$ cat src/rtl/mmio_uart_tx.sv
// Memory-mapped console transmitter. Bus stores to TXDATA queue bytes in a
// small circular FIFO; an 8N1 serializer drains the FIFO onto tx_o.
// Register window (offset from BASE_ADDR): 0x0 TXDATA, 0x4 STATUS,
// 0x8 CTRL, 0xC DROPCNT. Loads are combinational.
module mmio_uart_tx #(
  parameter logic [31:0] BASE_ADDR    = 32'h0000_1000,
  parameter int unsigned CLKS_PER_BIT = 16,
  parameter int unsigned FIFO_AW      = 3
) (
  input  logic        clk,
  input  logic        rst,
  input  logic        ce,
  input  logic        we,
  input  logic [31:0] addr,
  input  logic [31:0] data_i,
  output logic [31:0] data_o,
  output logic        sel_o,
  output logic        tx_o,
  output logic        busy_o
);

  localparam int unsigned DEPTH = 1 << FIFO_AW;
  localparam int unsigned CNT_W = (CLKS_PER_BIT > 1) ? $clog2(CLKS_PER_BIT) : 1;
  localparam logic [CNT_W-1:0] BIT_LAST  = CNT_W'(CLKS_PER_BIT - 1);
  localparam logic [FIFO_AW:0] FIFO_FULL = (FIFO_AW + 1)'(DEPTH);

  typedef enum logic [1:0] {S_IDLE, S_START, S_DATA, S_STOP} state_t;

  // Bus decode
  logic       w_hit;
  logic [1:0] w_off;
  logic       w_wr_tx;
  logic       w_wr_ctrl;

  // Control / status registers
  logic       r_enable;
  logic [7:0] r_dropcnt;

  // FIFO
  logic [7:0]       r_mem [DEPTH];
  logic [FIFO_AW-1:0] r_rd_ptr;
  logic [FIFO_AW-1:0] r_wr_ptr;
  logic [FIFO_AW:0]   r_count;
  logic             w_full;
  logic             w_empty;
  logic             w_push;
  logic             w_pop;
  logic             w_drop;
  logic [7:0]       w_head;
  logic [7:0]       w_count8;

  // Serializer
  state_t           r_state;
  state_t           w_state_next;
  logic [CNT_W-1:0] r_bit_cnt;
  logic [CNT_W-1:0] w_bit_cnt_next;
  logic [2:0]       r_bit_idx;
  logic [2:0]       w_bit_idx_next;
  logic [7:0]       r_shift;
  logic [7:0]       w_shift_next;
  logic             r_tx;
  logic             w_tx_next;

  logic [31:0]      w_status;
  logic             w_unused;

  assign w_hit     = ce && (addr[31:4] == BASE_ADDR[31:4]);
  assign w_off     = addr[3:2];
  assign w_wr_tx   = w_hit && we && (w_off == 2'd0);
  assign w_wr_ctrl = w_hit && we && (w_off == 2'd2);
  assign sel_o     = w_hit;

  assign w_full  = (r_count == FIFO_FULL);
  assign w_empty = (r_count == '0);
  assign w_head  = r_mem[r_rd_ptr];
  assign w_pop   = (r_state == S_IDLE) && r_enable && !w_empty;
  // A full FIFO still accepts a push when the head leaves on the same edge.
  assign w_push  = w_wr_tx && (!w_full || w_pop);
  assign w_drop  = w_wr_tx && !w_push;

  assign busy_o = (r_state != S_IDLE);
  assign tx_o   = r_tx;

  assign w_unused = ^{addr[1:0], data_i[31:8]};

  // Zero-extend the occupancy count into the 8-bit STATUS field
  always_comb begin
    w_count8             = '0;
    w_count8[FIFO_AW:0]  = r_count;
  end

  assign w_status = {16'h0000, w_count8, 5'b00000, busy_o, w_empty, w_full};

  // Combinational load data; zero whenever this block is not the load target
  always_comb begin
    data_o = '0;
    if (w_hit && !we) begin
      unique case (w_off)
        2'd0:    data_o = '0;
        2'd1:    data_o = w_status;
        2'd2:    data_o = {31'h0, r_enable};
        default: data_o = {24'h0, r_dropcnt};
      endcase
    end
  end

  // CTRL enable and saturating drop counter; a clear beats a same-cycle drop
  always_ff @(posedge clk) begin
    if (rst) begin
      r_enable  <= 1'b1;
      r_dropcnt <= '0;
    end else begin
      if (w_wr_ctrl) begin
        r_enable <= data_i[0];
      end
      if (w_wr_ctrl && data_i[1]) begin
        r_dropcnt <= '0;
      end else if (w_drop && (r_dropcnt != 8'hFF)) begin
        r_dropcnt <= r_dropcnt + 1'b1;
      end
    end
  end

  // FIFO storage array, written on accepted pushes (contents need no reset)
  always_ff @(posedge clk) begin
    if (w_push) begin
      r_mem[r_wr_ptr] <= data_i[7:0];
    end
  end

  // FIFO pointers and occupancy
  always_ff @(posedge clk) begin
    if (rst) begin
      r_rd_ptr <= '0;
      r_wr_ptr <= '0;
      r_count  <= '0;
    end else begin
      if (w_push) begin
        r_wr_ptr <= r_wr_ptr + 1'b1;
      end
      if (w_pop) begin
        r_rd_ptr <= r_rd_ptr + 1'b1;
      end
      unique case ({w_push, w_pop})
        2'b10:   r_count <= r_count + 1'b1;
        2'b01:   r_count <= r_count - 1'b1;
        default: r_count <= r_count;
      endcase
    end
  end

  // Serializer state register, bit timing, shift register and tx_o flop
  always_ff @(posedge clk) begin
    if (rst) begin
      r_state   <= S_IDLE;
      r_bit_cnt <= '0;
      r_bit_idx <= '0;
      r_shift   <= '0;
      r_tx      <= 1'b1;
    end else begin
      r_state   <= w_state_next;
      r_bit_cnt <= w_bit_cnt_next;
      r_bit_idx <= w_bit_idx_next;
      r_shift   <= w_shift_next;
      r_tx      <= w_tx_next;
    end
  end

  // Serializer next-state: one CLKS_PER_BIT window per start/data/stop bit
  always_comb begin
    w_state_next   = r_state;
    w_bit_cnt_next = r_bit_cnt;
    w_bit_idx_next = r_bit_idx;
    w_shift_next   = r_shift;
    unique case (r_state)
      S_IDLE: begin
        w_bit_cnt_next = '0;
        w_bit_idx_next = '0;
        if (w_pop) begin
          w_shift_next = w_head;
          w_state_next = S_START;
        end
      end
      S_START: begin
        if (r_bit_cnt == BIT_LAST) begin
          w_bit_cnt_next = '0;
          w_state_next   = S_DATA;
        end else begin
          w_bit_cnt_next = r_bit_cnt + 1'b1;
        end
      end
      S_DATA: begin
        if (r_bit_cnt == BIT_LAST) begin
          w_bit_cnt_next = '0;
          if (r_bit_idx == 3'd7) begin
            w_state_next = S_STOP;
          end else begin
            w_bit_idx_next = r_bit_idx + 1'b1;
            w_shift_next   = {1'b0, r_shift[7:1]};
          end
        end else begin
          w_bit_cnt_next = r_bit_cnt + 1'b1;
        end
      end
      default: begin
        if (r_bit_cnt == BIT_LAST) begin
          w_bit_cnt_next = '0;
          w_state_next   = S_IDLE;
        end else begin
          w_bit_cnt_next = r_bit_cnt + 1'b1;
        end
      end
    endcase
  end

  // Serial line level for the next cycle, decoded from next state and shift
  always_comb begin
    w_tx_next = 1'b1;
    unique case (w_state_next)
      S_START: w_tx_next = 1'b0;
      S_DATA:  w_tx_next = w_shift_next[0];
      default: w_tx_next = 1'b1;
    endcase
  end

endmodule

$ cat config.mk
export PLATFORM = ihp-sg13g2
export DESIGN_NAME = mmio_uart_tx
export DESIGN_NICKNAME = d
export VERILOG_FILES = /design/src/rtl/mmio_uart_tx.sv
export SDC_FILE = /design/constraint.sdc
export NUM_CORES = 1
export LEC_CHECK = 0
export ABC_AREA = 0
export BUFFER_PORTS_ARGS = -buffer_cell sg13g2_buf_2
export CAP_MARGIN = 10
export CORE_UTILIZATION = 56
export CTS_BUF_LIST = sg13g2_buf_8 sg13g2_buf_16
export DETAILED_ROUTE_END_ITERATION = 7
export PLACE_DENSITY = 0.89
export SLEW_MARGIN = 20
export SYNTH_ARGS = -nofsm -noshare
export SYNTH_HDL_FRONTEND = slang
export SYNTH_SLANG_ARGS = --single-unit
$ cat constraint.sdc
create_clock -name clk -period 1.7 [get_ports clk]
set_input_delay 0.34 -clock clk [delete_from_list [all_inputs] [get_ports clk]]
set_output_delay 0.34 -clock clk [all_outputs]
set_load 0.02 [all_outputs]
# Yosys cells after proc, flatten, opt, wreduce, memory -nomap -nowiden
# Memories as Yosys holds them, arrays and structs flattened. A register that Yosys moved wholly into a read port is not among the register bits.
# Cells that the tools add are included.
# classes
n_mux,21
shift,0
add_sub_neg,7
eq_ne,16
n_div,0
n_mul,0
n_reduce_logical,26
n_lt_le_gt_ge,0
n_bitwise,0
# op_table
op,count
case mux 12 bit (3 select lines),1
== test 28 x 9 -> 1 bit (second input constant),1
2-to-1 mux 8 bit,3
case mux 8 bit (2 select lines),1
2-to-1 mux 12 bit,1
2-to-1 mux 3 bit,4
logical AND 1 bit,11
2-to-1 mux 2 bit,5
adder 3 x 1 -> 3 bit (second input constant),3
adder 4 x 1 -> 4 bit (second input constant),2
adder 8 x 1 -> 8 bit (second input constant),1
== test 2 x 1 -> 1 bit (second input constant),4
== test 2 bit (second input constant),4
== test 4 bit (second input constant),2
inequality test 8 bit (second input constant),1
case mux 4 bit (2 select lines),1
inequality test 2 bit (second input constant),3
case mux 2 bit (3 select lines),1
case mux 3 bit (2 select lines),1
nonzero test 2 bit,3
zero test 1 bit,4
zero test 2 bit,2
zero test 4 bit,1
AND reduction 4 bit,1
other kinds (8),9
# totals
ff_bits,37
mem_bits_rw,64
word_cells,82
latch_bits,0
mem_count,1
mem_bits_ro,0
# mem_list
memory,words,word_bits,read_ports,rd_ports_with_merged_regs,wr,line_no,text
r_mem,8,8,1,1,1,40,logic [7:0] r_mem [DEPTH];

# Longest topological paths before layout
# Gate-level depths: netlist (run 1).
# depth
depth_word,8
ltp_mapped,9
mapped_depth_nobuf,6

# Least setup slack after synthesis (run 1)
# Ideal clock, no wire load.
# synth_path
kind,input -> output
startpoint,input addr[11]
endpoint,output data_o[10]
n_path_buf,2
arrival_ns,1.268
slack_ns,0.092
stages,8
cell_sequence,or4_1 nor3_2 nand3_1 buf_1 nand3b_1 buf_1 nor2_1 and2_1
# synth_via
elab_chain_len,4
# synth_lines
item,line_no,text
start: declaration,14,"input logic [31:0] addr,"
== test 28 x 9 -> 1 bit,67,assign w_hit = ce && (addr[31:4] == BASE_ADDR[31:4]);
logical AND 1 bit,67,
logical AND 1 bit,97,if (w_hit && !we) begin
2-to-1 mux 12 bit,97,
end: declaration,16,"output logic [31:0] data_o,"
# No other way between the ends.

# Worst setup path in the final report (run 1)
# layout_path
startpoint,input addr[28]
endpoint,output data_o[9]
# Same word-level chain as after synthesis.

==> impl_metrics.py, run 1 <==
metrics = {
    "detailed_routing": {
        "antenna_left": 0,
        "wire_per_inst_um": 26.0,
        "vias": 3633,
        "drc": 0,
        "drt_iter0_drc": 202,
        "first_pass_iters": 4,
        "top_layer": "Metal5",
        "via_per_inst": 5.76,
        "route.metal4.wl_um": 504,
        "metal2Wirelength_um": 9690,
        "drt_wl_total_um": 16400,
        "metal3_length_um": 6190,
    },
    "placement": {
        "place_worst_setup_slack_ps": -93.8,
        "gp_congestion": 0.495,
        "port_buffers": 56,
        "placed_cells": 601,
        "dp_hpwl_um": 12000,
    },
    "floorplan": {
        "tap_cells": 0,
        "std_cell_rows": 34,
        "initial_core_util_pct": 57.3,
        "die_area_sq_um": 27500,
        "die_x_um": 166,
        "dieHeight_um": 166,
        "floorplan.io_pins": 103,
        "fp.coreArea_sq_um": 16700,
    },
    "finish": {
        "drive_gt1_share_pct": 16.8,
        "num_antenna_cells": 0,
        "final-seq-area_sq_um": 5100,
        "final_core_util_pct": 70.2,
        "multi_input_area_sq_um": 3860,
        "fin_cells": 631,
        "syn_to_final_growth_pct": 22.4,
        "finish.net_count": 693,
        "fillers": 688,
        "mostFrequentLayoutCell": "tiehi",
        "mostFrequentLayoutCells": "tiehi, dfrbpq_1, mux2_1",
    },
    "sta": {
        "fin_crit_ps": 1700,
        "layout_setup_ws_ps": 1.11,
        "rsz0062_at_grt": "true",
        "maxSlewViolCount": 0,
        "holdWs_ps": 202,
        "setup_violations": 0,
        "max_clock_freq_mhz": 589,
        "finClkSkew_ps": 8.50,
        "hold_viol": 0,
        "min_period_over_period_pct": 99.9,
        "worst_slew_pin_slew_ps": 518,
        "slew_headroom_pct": 79.3,
        "drv_fanout": 1,
    },
    "cts": {
        "clockBufferDepth": 2,
        "htree_levels": 4,
        "cts_buffers": 17,
        "path_clk_slew_ps": 30,
        "cts.sinks": 104,
        "clk_latency_ps": 300,
        "cts_tree": "done",
        "clock-root-buffer": "buf_8",
    },
    "grt": {
        "grt_first_pass_wirelength_um": 26000,
        "antenna_found_initial": 0,
        "grt_overflow": 0,
        "grt_pass1_vias": 3723,
        "track_usage_pct": 8.30,
        "grt_max_degree": 17,
    },
    "logic_synthesis": {
        "synth_seq_cells": 104,
        "ys_seq_area_share_pct": 53.2,
        "synth.distinct_cells": 36,
        "syn_inst": 454,
        "syn_area_per_cell_sq_um": 21.1,
        "ys.flop_type": "dfrbpq_1",
        "syn_area_sq_um": 9580,
        "yosysWarningCount": 1,
    },
    "worst_setup_path": {
        "crit_path_max_fanout": 4,
        "cp_num_buf_inv": 3,
        "start_kind": "input pin",
        "critPathArrivalTime_ps": 1360,
        "crit_family": "simple AND/OR/NAND/NOR gates",
        "crit_chain": "buf_16 -> nor4_2 -> and4_1 -> nand3_1 -> nand3b_1 -> buf_4 -> nor2_2 -> and2_2 -> buf_8",
        "crit_required_ps": 1360,
        "end_kind": "primary output",
        "max_stage_delay_ps": 200,
        "critPathSlowestCell": "and4_1",
        "criticalPathCategory": "input pin to primary output",
    },
    "run_status": {
        "violations": "fanout limit",
        "status": "complete, but fails checks",
    },
    "power_and_ir_drop": {
        "max-vdd-ir-drop_mv": 4.44,
        "p_leak_nw": 399,
        "powerDensity_nw_per_um2": 519,
    },
    "job": {
        "max_cap_viol_count": 0,
    },
    "worst_hold_path": {
        "min_path_type": "input pin to register",
    },
}
-- per-stage QoR --
stage	TNS (ps)	total power [mW]	instance area, sq um
global placement	-212	3.93	10700
CTS	0	6.09	11500
detailed placement	-1430	3.96	10700
global route	-1120	6.26	11700
floorplan	0	3.86	10500
finish	0	6.08	11700
-- sequential cells by signal, summed over array words and instances, names as in the netlist, named ones only --
register,cells
r_enable,1
r_rd_ptr,3
r_count,4
r_dropcnt,8
r_bit_cnt,4
r_state,2
r_mem,64
r_wr_ptr,3
r_shift,8
tx_o,1
r_bit_idx,3
-- routing by layer --
layer	up-vias	GRT usage (%)
Metal1	1894	-
Metal2	1644	23.9
Metal3	93	10.9
Metal4	2	0
Metal5	-	0
-- cells in the mapped netlist, types with 3 or more instances --
cell	count	area, sq um
nand4_1	8	87.1
a21oi_1	20	181
o21ai_1	9	81.6
nor3_1	9	81.6
nor4_2	4	87.1
and4_1	4	58.1
a22oi_1	8	86.8
nor2_1	32	232
dfrbpq_1	104	5090
mux2_1	74	1340
buf_1	43	312
xor2_1	14	203
buf_8	5	118
mux4_1	16	610
nand2b_1	5	45.4
buf_2	5	45.4
nand3_1	16	145
nand2_1	20	145
nor3_2	4	65.3
inv_1	11	59.9
xnor2_1	4	58.1
nand3b_1	4	50.8
or2_1	4	36.3
and2_1	11	99.8
buf_4	7	102
and3_1	3	38.1
-- layout make-up --
type / instances / share of cell area, %
timing repair buffer: 90 / 8.66
multi-input combinational: 277 / 32.9
clock buffer: 17 / 6.39
sequential: 104 / 43.5
inverter: 11 / 0.511
tie: 124 / 7.67
clock inverter: 8 / 0.371
-- where the power goes --
part | internal, mW | switching, mW
registers | 3.40 | 0.0624
logic | 0.206 | 0.283
clock network | 1.42 | 0.709
-- timing repair --
action                     CTS  global route
setup endpoints to repair    9            12
resized for setup            2            16
pin swaps                    1             8
setup buffers                1             4
hold buffers                 0             0
hold endpoints to repair     0             0
-- final timing paths --
| kind | start | endpoint | slack (ps) | cells past startpoint |
|---|---|---|---|---|
| worst max-delay path | addr[28] | data_o[9] | 1 | 9 |
| worst min-delay path | rst | r_wr_ptr[1] | 200 | 2 |
| worst max register to register | r_state[1] | r_mem[4][2] | 190 | 7 |
| worst min register to register | r_shift[0] | r_shift[0] | 300 | 2 |
-- cell families (layout without fill, tap and decap cells) --
| kind of cell | after synthesis | after routing | synth area share, % |
|---|---|---|---|
| flops | 104 | 104 | 53.2 |
| compound gates | 39 | 39 | 3.94 |
| simple gates | 130 | 130 | 13.0 |
| mux | 90 | 90 | 20.4 |
| xor+xnor | 18 | 18 | 2.73 |
| other cells | 2 | 124 | 0.152 |
| buf+inv | 71 | 126 | 6.65 |
Note: power is estimated with default switching activity, not from simulation.
==> inputs of run 2 (changes only) <==
--- a/config.mk
+++ b/config.mk
@@ -8,10 +8,12 @@
 export ABC_AREA = 0
 export BUFFER_PORTS_ARGS = -buffer_cell sg13g2_buf_2
 export CAP_MARGIN = 10
-export CORE_UTILIZATION = 56
+export CELL_PAD_IN_SITES_DETAIL_PLACEMENT = 2
+export CELL_PAD_IN_SITES_GLOBAL_PLACEMENT = 2
+export CORE_UTILIZATION = 39
 export CTS_BUF_LIST = sg13g2_buf_8 sg13g2_buf_16
 export DETAILED_ROUTE_END_ITERATION = 7
-export PLACE_DENSITY = 0.89
+export PLACE_DENSITY = 0.88
 export SLEW_MARGIN = 20
 export SYNTH_ARGS = -nofsm -noshare
 export SYNTH_HDL_FRONTEND = slang
==> impl_metrics.py, run 2 (synthesized netlist as in run 1, its figures left out) <==
metrics = {
    "run_status": {
        "status": "complete, but fails checks",
        "violations": "fanout limit, setup timing",
    },
    "cts": {
        "cts_buffers": 17,
        "htree_levels": 4,
        "clockBufferDepth": 2,
        "clock-root-buffer": "buf_8",
        "clk_latency_ps": 300,
        "postCtsHoldBufs": 0,
        "path_clk_slew_ps": 30,
        "cts_tree": "done",
        "cts.sinks": 104,
    },
    "sta": {
        "setup_violations": 2,
        "fin_setup_tns_ps": -4.81,
        "max_clock_freq_mhz": 587,
        "finClkSkew_ps": 5.27,
        "rsz0062_at_grt": "true",
        "worst_slew_pin_slew_ps": 317,
        "slew_headroom_pct": 87.4,
        "hold_viol": 0,
        "maxSlewViolCount": 0,
        "fin_crit_ps": 1700,
        "holdWs_ps": 295,
        "drv_fanout": 1,
        "min_period_over_period_pct": 100,
        "layout_setup_ws_ps": -3.46,
    },
    "grt": {
        "antenna_found_initial": 0,
        "track_usage_pct": 7.34,
        "grt_max_degree": 17,
        "grt_pass1_vias": 3988,
        "grt_overflow": 0,
        "grt_first_pass_wirelength_um": 30200,
    },
    "detailed_routing": {
        "via_per_inst": 5.69,
        "drc": 0,
        "vias": 3618,
        "drt_iter0_drc": 173,
        "first_pass_iters": 4,
        "antenna_left": 0,
        "wire_per_inst_um": 30.9,
        "drt_wl_total_um": 19700,
    },
    "floorplan": {
        "initial_core_util_pct": 39.6,
        "std_cell_rows": 41,
        "dieHeight_um": 192,
        "die_area_sq_um": 36800,
        "fp.coreArea_sq_um": 24200,
        "floorplan.io_pins": 103,
        "tap_cells": 0,
        "die_x_um": 192,
    },
    "finish": {
        "largestRegisters": "r_mem (64), r_dropcnt (8), r_shift (8)",
        "drive_gt1_share_pct": 16.4,
        "final-seq-area_sq_um": 5090,
        "fillers": 1458,
        "mostFrequentLayoutCells": "dfrbpq_1, tiehi, mux2_1",
        "num_antenna_cells": 0,
        "multi_input_area_sq_um": 3860,
        "fin_cells": 636,
        "syn_to_final_growth_pct": 22.6,
        "largest_reg_flops": 64,
        "postLayoutCellArea_sq_um": 11700,
        "finish.net_count": 698,
        "final_core_util_pct": 48.6,
        "largest-register": "r_mem",
    },
    "power_and_ir_drop": {
        "powerDensity_nw_per_um2": 522,
        "fin_total_pwr_mw": 6.13,
        "p_leak_nw": 836,
        "p_int_mw": 5.03,
        "p_seq_share_pct": 56.5,
        "swShare_pct": 18.0,
        "p_comb_share_pct": 8.4,
        "switchingPower_mw": 1.10,
        "max-vdd-ir-drop_mv": 14.8,
        "pwr-share-clk_pct": 35.0,
    },
    "worst_setup_path": {
        "crit_path_max_fanout": 4,
        "criticalPathCategory": "input pin to primary output",
        "critPathArrivalTime_ps": 1360,
        "ff2ff_path_depth": 7,
        "crit_required_ps": 1360,
        "end_kind": "primary output",
        "start_kind": "input pin",
    },
    "worst_hold_path": {
        "min_path_type": "input pin to register",
        "whs_path_depth": 2,
    },
    "placement": {
        "gp_congestion": 0.468,
        "place_worst_setup_slack_ps": -103,
        "dpl_cell_area_sq_um": 10800,
        "placed_cells": 606,
        "dp_hpwl_um": 14300,
        "port_buffers": 56,
    },
    "job": {
        "max_cap_viol_count": 0,
    },
}
==> run 2: power by group through the flow <==
stage / Sequential, mW / Combinational (mW) / Clock (mW)
2_1_floorplan: 3.46 / 0.401 / 0
3_3_place_gp: 3.49 / 0.468 / 0
3_5_place_dp: 3.50 / 0.495 / 0
4_1_cts: 3.47 / 0.513 / 2.19
5_1_grt: 3.47 / 0.570 / 2.28
6_report: 3.47 / 0.518 / 2.15
==> run 2: path summary, 6_finish.rpt <==
path                                 start           to  slack (ps)
worst max-delay path              addr[27]    data_o[2]          -3
worst min-delay path             data_i[4]  r_mem[1][4]         290
worst max register to register  r_state[1]  r_mem[6][6]         130
worst min register to register  r_shift[6]   r_shift[6]         310
==> run 2: metal layers <==
layer	part of all wire [%]	vias up	routed length (um)	GRT usage, %
Metal2	63	1678	12300	20.9
Metal1	-	1905	-	-
Metal4	0.79	0	155	0
Metal5	0	-	0	0
Metal3	37	35	7200	9.69
==> run 2: cell type report <==
class	instances	area share (%)
Multi-Input combinational cell	277	32.8
Sequential cell	104	43.4
Timing Repair Buffer	95	8.85
Inverter	11	0.510
Clock inverter	8	0.371
Clock buffer	17	6.38
Tie cell	124	7.66
==> run 2: what timing repair did <==
item	CTS	global route
gates resized for setup	7	6
setup endpoints to repair	9	12
setup buffers	3	2
gates cloned	0	0
pin swaps	6	4
==> run 2: worst max-delay path: stages <==
cell and delay, ps:
buf_16 60, nor4_2 140, and4_1 200, nand3_1 90, nand3b_1 120, buf_4 100, buf_1 80, buf_8 80
nor2_2 70, buf_8 90
